### src/rtl/bus_6502_pkg.sv
// Shared definitions for the 6502 bus bridge.
//   state_t : bridge FSM states (IDLE, WAIT_ACK, DONE)
//   AW_DEF  : default address width
//   DW_DEF  : default data width
package pkg_6502;

  localparam int unsigned AW_DEF = 16;
  localparam int unsigned DW_DEF = 8;

  typedef enum logic [1:0] {
    IDLE     = 2'd0,
    WAIT_ACK = 2'd1,
    DONE     = 2'd2
  } state_t;

endpackage

### src/rtl/clk0_edge.sv
// clk0 edge detector: compares clk0 with a copy registered on eclk, so each
// clk0 edge is reported one eclk after it occurs.
//   eclk, ereset_n : system clock, asynchronous active-low reset
//   clk0           : 6502 phase clock (synchronous to eclk)
//   rise, fall     : single-eclk edge pulses
module clk0_edge (
  input  logic eclk,
  input  logic ereset_n,
  input  logic clk0,
  output logic rise,
  output logic fall
);

  logic clk0_d;

  always_ff @(posedge eclk or negedge ereset_n) begin
    if (!ereset_n) clk0_d <= 1'b0;
    else           clk0_d <= clk0;
  end

  assign rise = clk0 & ~clk0_d;
  assign fall = ~clk0 & clk0_d;

endmodule

### src/rtl/bus_6502.sv
// Bridge from a 6502 core bus to a request/acknowledge memory bus.
// One memory access is launched per clk0 (phi2) rise while the core runs.
//   eclk, ereset_n          : system clock, asynchronous active-low reset
//   clk0, res               : phase clock, core run (active-high run)
//   ab, rw, db_out, db_in   : core address, read strobe, write/read data
//   mem_req .. mem_rdata    : memory request/acknowledge bus
//   cycle_cnt, drop_cnt     : issued / dropped bus cycle counters
//   overrun                 : sticky late-acknowledge flag
module bus_6502
  import pkg_6502::*;
#(
  parameter int unsigned AW = AW_DEF,
  parameter int unsigned DW = DW_DEF
) (
  input  logic          eclk,
  input  logic          ereset_n,
  input  logic          clk0,
  input  logic          res,
  input  logic [AW-1:0] ab,
  input  logic          rw,
  input  logic [DW-1:0] db_out,
  output logic [DW-1:0] db_in,
  output logic          mem_req,
  output logic          mem_we,
  output logic [AW-1:0] mem_addr,
  output logic [DW-1:0] mem_wdata,
  input  logic          mem_ack,
  input  logic [DW-1:0] mem_rdata,
  output logic [31:0]   cycle_cnt,
  output logic          overrun,
  output logic [7:0]    drop_cnt
);

  state_t      state, state_n;
  logic        rise, fall;
  logic        late;      // current access missed its clk0 fall
  logic        start, take_ack, drop, miss;
  logic [31:0] cycle_q;

  assign cycle_cnt = cycle_q;

  clk0_edge u_edge (
    .eclk     (eclk),
    .ereset_n (ereset_n),
    .clk0     (clk0),
    .rise     (rise),
    .fall     (fall)
  );

  always_ff @(posedge eclk or negedge ereset_n) begin
    if (!ereset_n) state <= IDLE;
    else           state <= state_n;
  end

  always_comb begin
    state_n  = state;
    start    = 1'b0;
    take_ack = 1'b0;
    drop     = 1'b0;
    miss     = 1'b0;
    case (state)
      IDLE: begin
        if (rise && res) begin
          start   = 1'b1;
          state_n = WAIT_ACK;
        end
      end
      WAIT_ACK: begin
        if (rise && res) drop = 1'b1;
        if (mem_ack) begin
          take_ack = 1'b1;
          // An ack coinciding with the fall, or arriving after a missed
          // fall, leaves nothing to wait for in DONE.
          state_n  = (fall || late) ? IDLE : DONE;
        end else if (fall) begin
          miss = 1'b1;
        end
      end
      DONE: begin
        if (rise && res) drop = 1'b1;
        if (fall) state_n = IDLE;
      end
      default: state_n = IDLE;
    endcase
  end

  always_ff @(posedge eclk or negedge ereset_n) begin
    if (!ereset_n) begin
      mem_req   <= 1'b0;
      mem_we    <= 1'b0;
      mem_addr  <= '0;
      mem_wdata <= '0;
      db_in     <= '0;
      cycle_q   <= '0;
      drop_cnt  <= '0;
      overrun   <= 1'b0;
      late      <= 1'b0;
    end else begin
      if (start) begin
        mem_req   <= 1'b1;
        mem_we    <= ~rw;
        mem_addr  <= ab;
        mem_wdata <= db_out;
        cycle_q   <= cycle_q + 32'd1;
        late      <= 1'b0;
      end
      if (take_ack) begin
        mem_req <= 1'b0;
        if (!mem_we) db_in <= mem_rdata;
      end
      if (miss) begin
        overrun <= 1'b1;
        late    <= 1'b1;
      end
      if (drop && (drop_cnt != 8'hFF)) drop_cnt <= drop_cnt + 8'd1;
    end
  end

endmodule

### config.mk
export PLATFORM = asap7
export DESIGN_NAME = bus_6502
export DESIGN_NICKNAME = d
export VERILOG_FILES = /design/src/rtl/bus_6502_pkg.sv /design/src/rtl/clk0_edge.sv /design/src/rtl/bus_6502.sv
export SDC_FILE = /design/constraint.sdc
export NUM_CORES = 1
export LEC_CHECK = 0
export ABC_AREA = 1
export BUFFER_PORTS_ARGS = -buffer_cell BUFx2_ASAP7_75t_R
export CORE_ASPECT_RATIO = 0.8
export CORE_MARGIN = 1
export CORE_UTILIZATION = 59
export CORNER = TC
export CTS_CLUSTER_DIAMETER = 25
export DETAILED_ROUTE_END_ITERATION = 10
export PLACE_DENSITY_LB_ADDON = 0.05
export RECOVER_POWER = 100
export SLEW_MARGIN = 20
export SYNTH_ARGS = -nofsm -noshare
export SYNTH_HDL_FRONTEND = slang
export SYNTH_SLANG_ARGS = --single-unit
### constraint.sdc
# times in ps, capacitances in fF
create_clock -name eclk -period 680 [get_ports eclk]
set_input_delay 34 -clock eclk [delete_from_list [all_inputs] [get_ports eclk]]
set_output_delay 34 -clock eclk [all_outputs]
set_load 2 [all_outputs]
==> flow_summary.toml, run 1 <==
[sta]
setup_viol = 0
slew_headroom = -0.0318
worst_pin_slew_ps = 330
setup_tns_ps = 0
drv_slew = 36
clock_skew_ps = 4.05
hold_viol = 0
timing.fmax_mhz = 2080
min_period_over_period = 0.706
period_minus_slack_ps = 480
rsz0062_at_grt = "false"

[pwr]
leakagePower_nw = 55.0
p_per_area_nw_per_um2 = 5380
p_total_uw = 427
ir_worst_vdd_uv = 1410

[critical_path]
startpoint_type = "register"
worst-path-buf-inv = 2
r2r_slack_ps = 200
critPathKind = "register to register"
slowest_stage = "NOR2x1"
cp_max_fo = 36
crit_arrival_ps = 526
slowest_delay_ps = 124
cp-end-kind = "register"
critical_path_required_ps = 726
crit_chain = "AND2x4 -> INVx1 -> NOR2x1 -> BUFx2 -> NAND2x1 -> NOR2x1 -> NAND2x1 -> NOR2x1 -> NOR2x1"
path_delay_family = "simple AND/OR/NAND/NOR gates"
worst_path_most_repeated_cell = "NOR2x1"

[clock_network]
clk_pin_slew_ps = 24
postCtsSetupRepairBufs = 0
cts.repair.resized = 0
cts_htree_levels = 3
cts_tree = "done"
numCtsBuffers = 9
holdBufCountCts = 27
cts-root-buf = "BUFx4"
cts_num_sinks = 79
clkLatencyLatePin_ps = 63
max-clock-path-buffers = 2

[placed_design]
dp_hpwl_um = 941
dp_cells = 694
place_congestion = 0.557
port_buffers = 112

[yosys]
ys_seq_area_frac = 0.477
yosysWarningCount = 1
synth.area.top_cells = "DFFASRHQNx1, NOR2x1, XOR2x2"
yosysTopAreaCellShare = 0.477
yosys.area.top_type = "DFFASRHQNx1"
synth-seq-cells = 79
synth_cells = 444
syn_area_um2 = 62.7
yosysUniqueCellTypes = 28
avgSynthCellArea_um2 = 0.141

[layout]
nFillCells = 537
fin_cells = 740
area_growth_pct = 26.4
multi_input_area_um2 = 27.3
antennaDiodeCount = 0
layout_commonest_cell = "BUFx2"
drive_above_1_share = 0.319
final_nets = 708
regArea_um2 = 29.9
layout_common_cells = "BUFx2, INVx1, DFFASRHQNx1, TIEHIx1, NOR2x1"
final_util = 0.774

[floorplan]
io-pin-count = 113
rows = 33
die_w_um = 13.5
design.core.area_um2 = 102
fp.dieH_um = 11.2
initial_core_util = 0.612
die_area_um2 = 152

[global_route]
grt_overflow_total = 0
grt_max_degree = 80
grt_pass1_wl_um = 1970
grt_usage = 0.101
grt_pass1_vias = 4280

[worst_hold_path]
hp-class = "primary input to register"

[drt]
postRouteAntennaNets = 0
first_pass_iters = 4
routed_wl_um = 1220
vias = 4403
avgViaCountPerCell = 5.95
wl_per_cell_um = 1.65
drc = 0
drtIter0Drc = 98

[job]
maxCapViolations = 0

[outcome]
violations = "slew limit"
status = "finished, violations left"
==> area by class of cell <==
type / instances / area share
inverters: 95 / 0.0531
tie cells: 79 / 0.0436
clock buffers: 14 / 0.0224
multi-input cells: 261 / 0.344
well taps: 66 / 0.0243
repair buffers: 145 / 0.133
clock inverters: 1 / 0.00110
flip-flops and latches: 79 / 0.378
==> registers in the layout, summed over array words and instances, names as in the netlist <==
| signal | flops |
|---|---|
| mem_addr | 16 |
| u_edge.clk0_d | 1 |
| overrun | 1 |
| drop_cnt | 8 |
| late | 1 |
| mem_wdata | 8 |
| state | 2 |
| mem_req | 1 |
| mem_we | 1 |
| db_in | 8 |
| cycle_cnt | 32 |
==> per-layer routing <==
| metal | global-route usage | wire length [um] | vias to the layer above |
|---|---|---|---|
| M3 | 0.205 | 590 | 268 |
| M7 | 0 | 0 | - |
| M4 | 0.0405 | 135 | 73 |
| M1 | - | - | 1699 |
| M2 | 0.224 | 443 | 2363 |
| M6 | 0 | 0 | 0 |
| M5 | 0.0287 | 49 | 0 |
==> stage by stage <==
step                      setup WS [ps]  hold WS [ps]  cell area, um2
after floorplan                     418          12.8            66.1
after global placement              307          46.8            75.5
after detailed placement            298          47.4            75.5
after CTS                           296          2.04            79.3
after global routing                177         0.448            79.3
final                               200          3.16            79.3
==> where the power goes <==
group | switching (mW) | leakage [nW] | total [mW] | internal, mW
Combinational | 0.0784 | 39.4 | 0.152 | 0.0739
Clock | 0.0454 | 2.40 | 0.0946 | 0.0492
Sequential | 0.0243 | 13.3 | 0.180 | 0.155
Total | 0.148 | 55.0 | 0.427 | 0.279
==> synthesized netlist by cell type <==
library cell,n
NOR2x2,3
BUFx12f,1
BUFx6f,2
OR2x2,4
DFFASRHQNx1,79
OR3x1,1
NOR2x1,74
NAND2x2,2
INVx3,1
INVx1,90
NOR3x1,9
OA21x2,4
INVx4,1
NAND2x1,39
AND4x1,2
INVx2,3
AND2x4,1
TIEHIx1,1
OAI21x1,7
XOR2x2,31
AND2x2,9
NAND3x2,2
AOI21x1,3
XOR2x1,1
NAND3x1,8
AO21x1,39
AND3x1,22
BUFx2,5
==> worst paths after layout <==
check | start | end | cells past startpoint
max | state[1] | cycle_cnt[29] | 9
min | mem_rdata[2] | db_in[2] | 3
max reg2reg | state[1] | cycle_cnt[29] | 9
min reg2reg | drop_cnt[6] | drop_cnt[7] | 1
max in group asynchronous | ereset_n | mem_addr[5] | 5
min in group asynchronous | ereset_n | cycle_cnt[15] | 4
==> kinds of logic after synthesis <==
family,after synthesis,share of synthesized area
buf+inv,103,0.0827
compound gates,53,0.0795
xor+xnor,32,0.0820
simple gates,176,0.278
flops,79,0.477
other cells,1,0.000697
==> worst reg2reg max path: cells and delay by family, from the launching register on <==
family | cells | stage delay, ps
DFF | 1 | 76
and+or+nand+nor | 7 | 265
buffers and inverters | 2 | 123
Note: power is estimated with default switching activity, not from simulation.
==> run 2, diff against run 1 <==
- CORE_UTILIZATION: 59 -> 50
- clock period: 680 -> 440 ps (I/O delays scaled with it)
==> run 2 against run 1 <==
- the run still ends with slew limit unresolved
- via count is 0.34% higher
- clock skew increased by 0.97 ps
- worst setup slack worse by 120 ps
- register-to-register slack got worse by 120 ps
- sequential power rose by 54%
- routed wire length shrank 0.16%
- final cell count rose by 5.4%
==> flow_summary.toml, run 2 (synthesis results as in run 1) <==
[worst_hold_path]
hp-class = "primary input to register"

[critical_path]
r2r_slack_ps = 80
path_delay_family = "buffers and inverters"
worst-path-buf-inv = 2
setup.worst_path.start = "state[1]"
cp-end-kind = "register"
critical_path_depth = 6
worstReg2RegEnd = "mem_addr[10]"
critPathKind = "register to register"
startpoint_type = "register"
slowest_stage = "BUFx2"
rr_worst_depth = 6
r2r-start = "state[1]"
slowest_delay_ps = 114
crit_chain = "AND2x4 -> INVx1 -> NOR2x2 -> BUFx2 -> NOR2x1 -> AO21x1"
critical_path_required_ps = 498
cp_max_fo = 48
crit_end = "mem_addr[10]"
crit_arrival_ps = 418

[floorplan]
io-pin-count = 113
initial_core_util = 0.517
die_area_um2 = 175
fp.dieH_um = 12.0
rows = 36
design.core.area_um2 = 121
die_w_um = 14.5

[global_route]
grt_pass1_vias = 4211
grt_pass1_wl_um = 2000
grt_overflow_total = 0
grt_max_degree = 80
grt_usage = 0.0879

[layout]
largest_reg_flops = 32
final_nets = 741
drive_above_1_share = 0.352
final_util = 0.675
layout_commonest_cell = "BUFx2"
stdcell_area_um2 = 81.8
antennaDiodeCount = 0
layout_common_cells = "BUFx2, INVx1, DFFASRHQNx1, TIEHIx1, NOR2x1"
area_growth_pct = 30.4

[sta]
slew_headroom = -0.141
timing.fmax_mhz = 2780
setup_tns_ps = 0
period_minus_slack_ps = 360
worst_pin_slew_ps = 365
rsz0062_at_grt = "false"
clock_skew_ps = 5.02
drv_slew = 80
setup_ws_ps = 79.8
hold_viol = 0
setup_viol = 0
min_period_over_period = 0.819

[pwr]
leakagePower_nw = 57.0
p_per_area_nw_per_um2 = 8030
p_total_uw = 657
ir_worst_vdd_uv = 2580

[outcome]
violations = "slew limit"
status = "finished, violations left"

[drt]
postRouteAntennaNets = 0
routed_wl_um = 1220
drc = 0
wl_per_cell_um = 1.56
vias = 4418
avgViaCountPerCell = 5.66
drtIter0Drc = 70
first_pass_iters = 3

[clock_network]
cts_num_sinks = 79
cts_tree = "done"
cts_htree_levels = 3
cts-root-buf = "BUFx4"
clk_pin_slew_ps = 26
numCtsBuffers = 9
clkLatencyLatePin_ps = 65
max-clock-path-buffers = 2
cts.repair.resized = 0

[placed_design]
placed_cell_area_um2 = 75.7
place_congestion = 0.581
place_ws_ps = 129
dp_hpwl_um = 916
port_buffers = 112

[job]
maxCapViolations = 0
run 2: repair_timing:
item / 4_1_cts / 5_1_grt
hold buffers: 64 / 0
setup buffers: 0 / 0
hold endpoints to repair: 115 / 0
endpoints found under the setup margin: 0 / 0
run 2: area by class of cell:
type	instances	area [um2]
fillers	697	39.5
flip-flops and latches	79	29.9
multi-input cells	261	27.4
repair buffers	178	13.0
inverters	95	4.17
tie cells	79	3.46
well taps	72	2.10
clock buffers	11	1.30
clock inverters	5	0.481
run 2: metrics by stage:
step                      cells  hold WS, ps
after floorplan             522        0.837
after global placement      700         35.1
after detailed placement    700         35.2
after CTS                   780         3.64
after global routing        780         2.41
final                       780         6.28
run 2: worst min-delay path by stage:
| stage | startpoint | end | slack (ps) | cells after the start |
|---|---|---|---|---|
| floorplan | ereset_n | cycle_cnt[0] | 0.8 | 0 |
| global placement | clk0 | u_edge.clk0_d | 35 | 1 |
| detailed placement | clk0 | u_edge.clk0_d | 35 | 1 |
| CTS | mem_rdata[5] | db_in[5] | 4 | 4 |
| global route | mem_rdata[0] | db_in[0] | 2 | 4 |
| finish | mem_rdata[5] | db_in[5] | 6 | 4 |
run 2: report_power, final:
| group | switching, mW | internal [mW] | leakage (nW) |
|---|---|---|---|
| Clock | 0.0795 | 0.0604 | 2.21 |
| Combinational | 0.122 | 0.118 | 41.6 |
| Sequential | 0.0378 | 0.240 | 13.3 |
run 2: metal layers:
metal	wire length, um	GRT usage	vias to the layer above
M1	-	-	1767
M6	0	0	0
M3	510	0.151	251
M7	0	0	-
M4	127	0.0345	67
M5	60	0.0311	0
M2	517	0.222	2333
run 2: worst min-delay path, delay by kind of cell:
| family | cells | cell delay [ps] |
|---|---|---|
| buffers and inverters | 2 | 32 |
| and+or+nand+nor | 1 | 15 |
| AOI/OAI and AO/OA | 1 | 18 |
==> run 3, diff against run 2 <==
- clock period: 440 -> 315 ps (I/O delays scaled with it)
==> run 3 against run 2 <==
- core utilization rose by 1.1 points
- die area did not move
- the run still ends with slew limit unresolved
- first-iteration DRC count rose by 1.4%
- largest cell class unchanged
- worst hold slack got worse by 2.2 ps
- via count rose by 4.6%
==> flow_summary.toml, run 3 (synthesis results as in run 1) <==
[outcome]
status = "finished, violations left"
violations = "slew limit"

[critical_path]
critPathKind = "register to register"
slowest_stage = "DFFASRHQNx1"
cp_max_fo = 17
crit_chain = "AND2x4 -> INVx3 -> NOR2x2 -> NAND3x2 -> NOR3x1 -> XOR2x2"
crit_arrival_ps = 343
worst-path-buf-inv = 1
slowest_delay_ps = 76
critical_path_required_ps = 362
startpoint_type = "register"
path_delay_family = "simple AND/OR/NAND/NOR gates"
cp-end-kind = "register"

[floorplan]
rows = 36
fp.dieH_um = 12.0
io-pin-count = 113
design.core.area_um2 = 121
initial_core_util = 0.517
die_area_um2 = 175
die_w_um = 14.5

[pwr]
p_total_uw = 913
p_per_area_nw_per_um2 = 11000
ir_worst_vdd_uv = 3800
leakagePower_nw = 58.4

[layout]
final_nets = 757
drive_above_1_share = 0.370
area_growth_pct = 32.4
layout_common_cells = "BUFx2, INVx1, DFFASRHQNx1, TIEHIx1, NOR2x1"
largest_reg_flops = 32
antennaDiodeCount = 0
layout_commonest_cell = "BUFx2"

[sta]
hold_viol = 0
clock_skew_ps = 5.48
drv_slew = 80
slew_headroom = -0.204
rsz0062_at_grt = "false"
worst_pin_slew_ps = 385
min_period_over_period = 0.940
setup_viol = 0
timing.fmax_mhz = 3380
period_minus_slack_ps = 296
setup_tns_ps = 0

[placed_design]
dp_hpwl_um = 956
place_congestion = 0.576
port_buffers = 112

[clock_network]
max-clock-path-buffers = 2
clk_pin_slew_ps = 24
cts_htree_levels = 3
cts_tree = "done"
cts-root-buf = "BUFx4"
clkLatencyLatePin_ps = 65
numCtsBuffers = 9
cts_num_sinks = 79
postCtsSetupRepairBufs = 0

[drt]
routed_wl_um = 1300
drc = 0
drtIter0Drc = 71
first_pass_iters = 4
wl_per_cell_um = 1.63
avgViaCountPerCell = 5.81
vias = 4623
postRouteAntennaNets = 0

[job]
maxCapViolations = 0

[worst_hold_path]
hp-class = "primary input to register"

[global_route]
grt_max_degree = 80
grt_pass1_vias = 4312
grt_usage = 0.0921
grt_pass1_wl_um = 2080
grt_overflow_total = 0
==> run 3: cell type report <==
cell class | instances | area [um2]
clock buffers | 12 | 1.27
multi-input cells | 261 | 27.5
fillers | 650 | 38.2
well taps | 72 | 2.10
clock inverters | 4 | 0.350
tie cells | 79 | 3.46
inverters | 95 | 4.24
flip-flops and latches | 79 | 29.9
repair buffers | 194 | 14.2
==> run 3: worst paths after layout <==
kind | from | to | slack (ps) | cells after the start
worst max-delay path | state[1] | cycle_cnt[23] | 19 | 6
worst min-delay path | ab[1] | mem_addr[1] | 4 | 4
worst max register to register | state[1] | cycle_cnt[23] | 19 | 6
worst min register to register | drop_cnt[7] | drop_cnt[6] | 65 | 1
max in group asynchronous | ereset_n | db_in[4] | 166 | 4
min in group asynchronous | ereset_n | cycle_cnt[7] | 51 | 4
==> run 3: worst register-to-register path: cells and delay by family, from the launching register on <==
family                 cells  stage delay, ps
XOR/XNOR                   1              38
buffers and inverters      1              10
AND/OR/NAND/NOR            4             157
flip-flops                 1              76
==> run 3: repair_timing <==
item,in CTS,in global routing
gates resized for setup,0,0
hold buffers,73,6
hold endpoints to repair,116,6
==> run 3: metrics by stage <==
stage          utilization  worst slack [ps]  area (um2)  std cells  hold WS, ps
2_1_floorplan            -              53.4        66.1        522        -5.41
3_3_place_gp         0.626              32.2        75.9        701         29.0
3_5_place_dp         0.626              27.8        75.9        701         29.2
4_1_cts              0.683              22.1        82.8        790        0.726
5_1_grt              0.685              9.90        83.1        796       0.0234
6_report             0.685              19.0        83.1        796         4.05
==> run 3: report_power, final <==
group	leakage (nW)	total, mW	internal (mW)	switching (mW)
Sequential	13.3	0.386	0.336	0.0500
Combinational	43.2	0.345	0.168	0.177
Clock	1.93	0.182	0.0771	0.105
Total	58.4	0.913	0.581	0.332
==> run 3: metal layers <==
metal  GRT usage  wire length [um]  up-vias
M6             0                 0        0
M1             -                 -     1797
M4        0.0363               151       67
M5        0.0332                60        0
M7             0                 0        -
M3         0.165               586      303
M2         0.223               501     2456
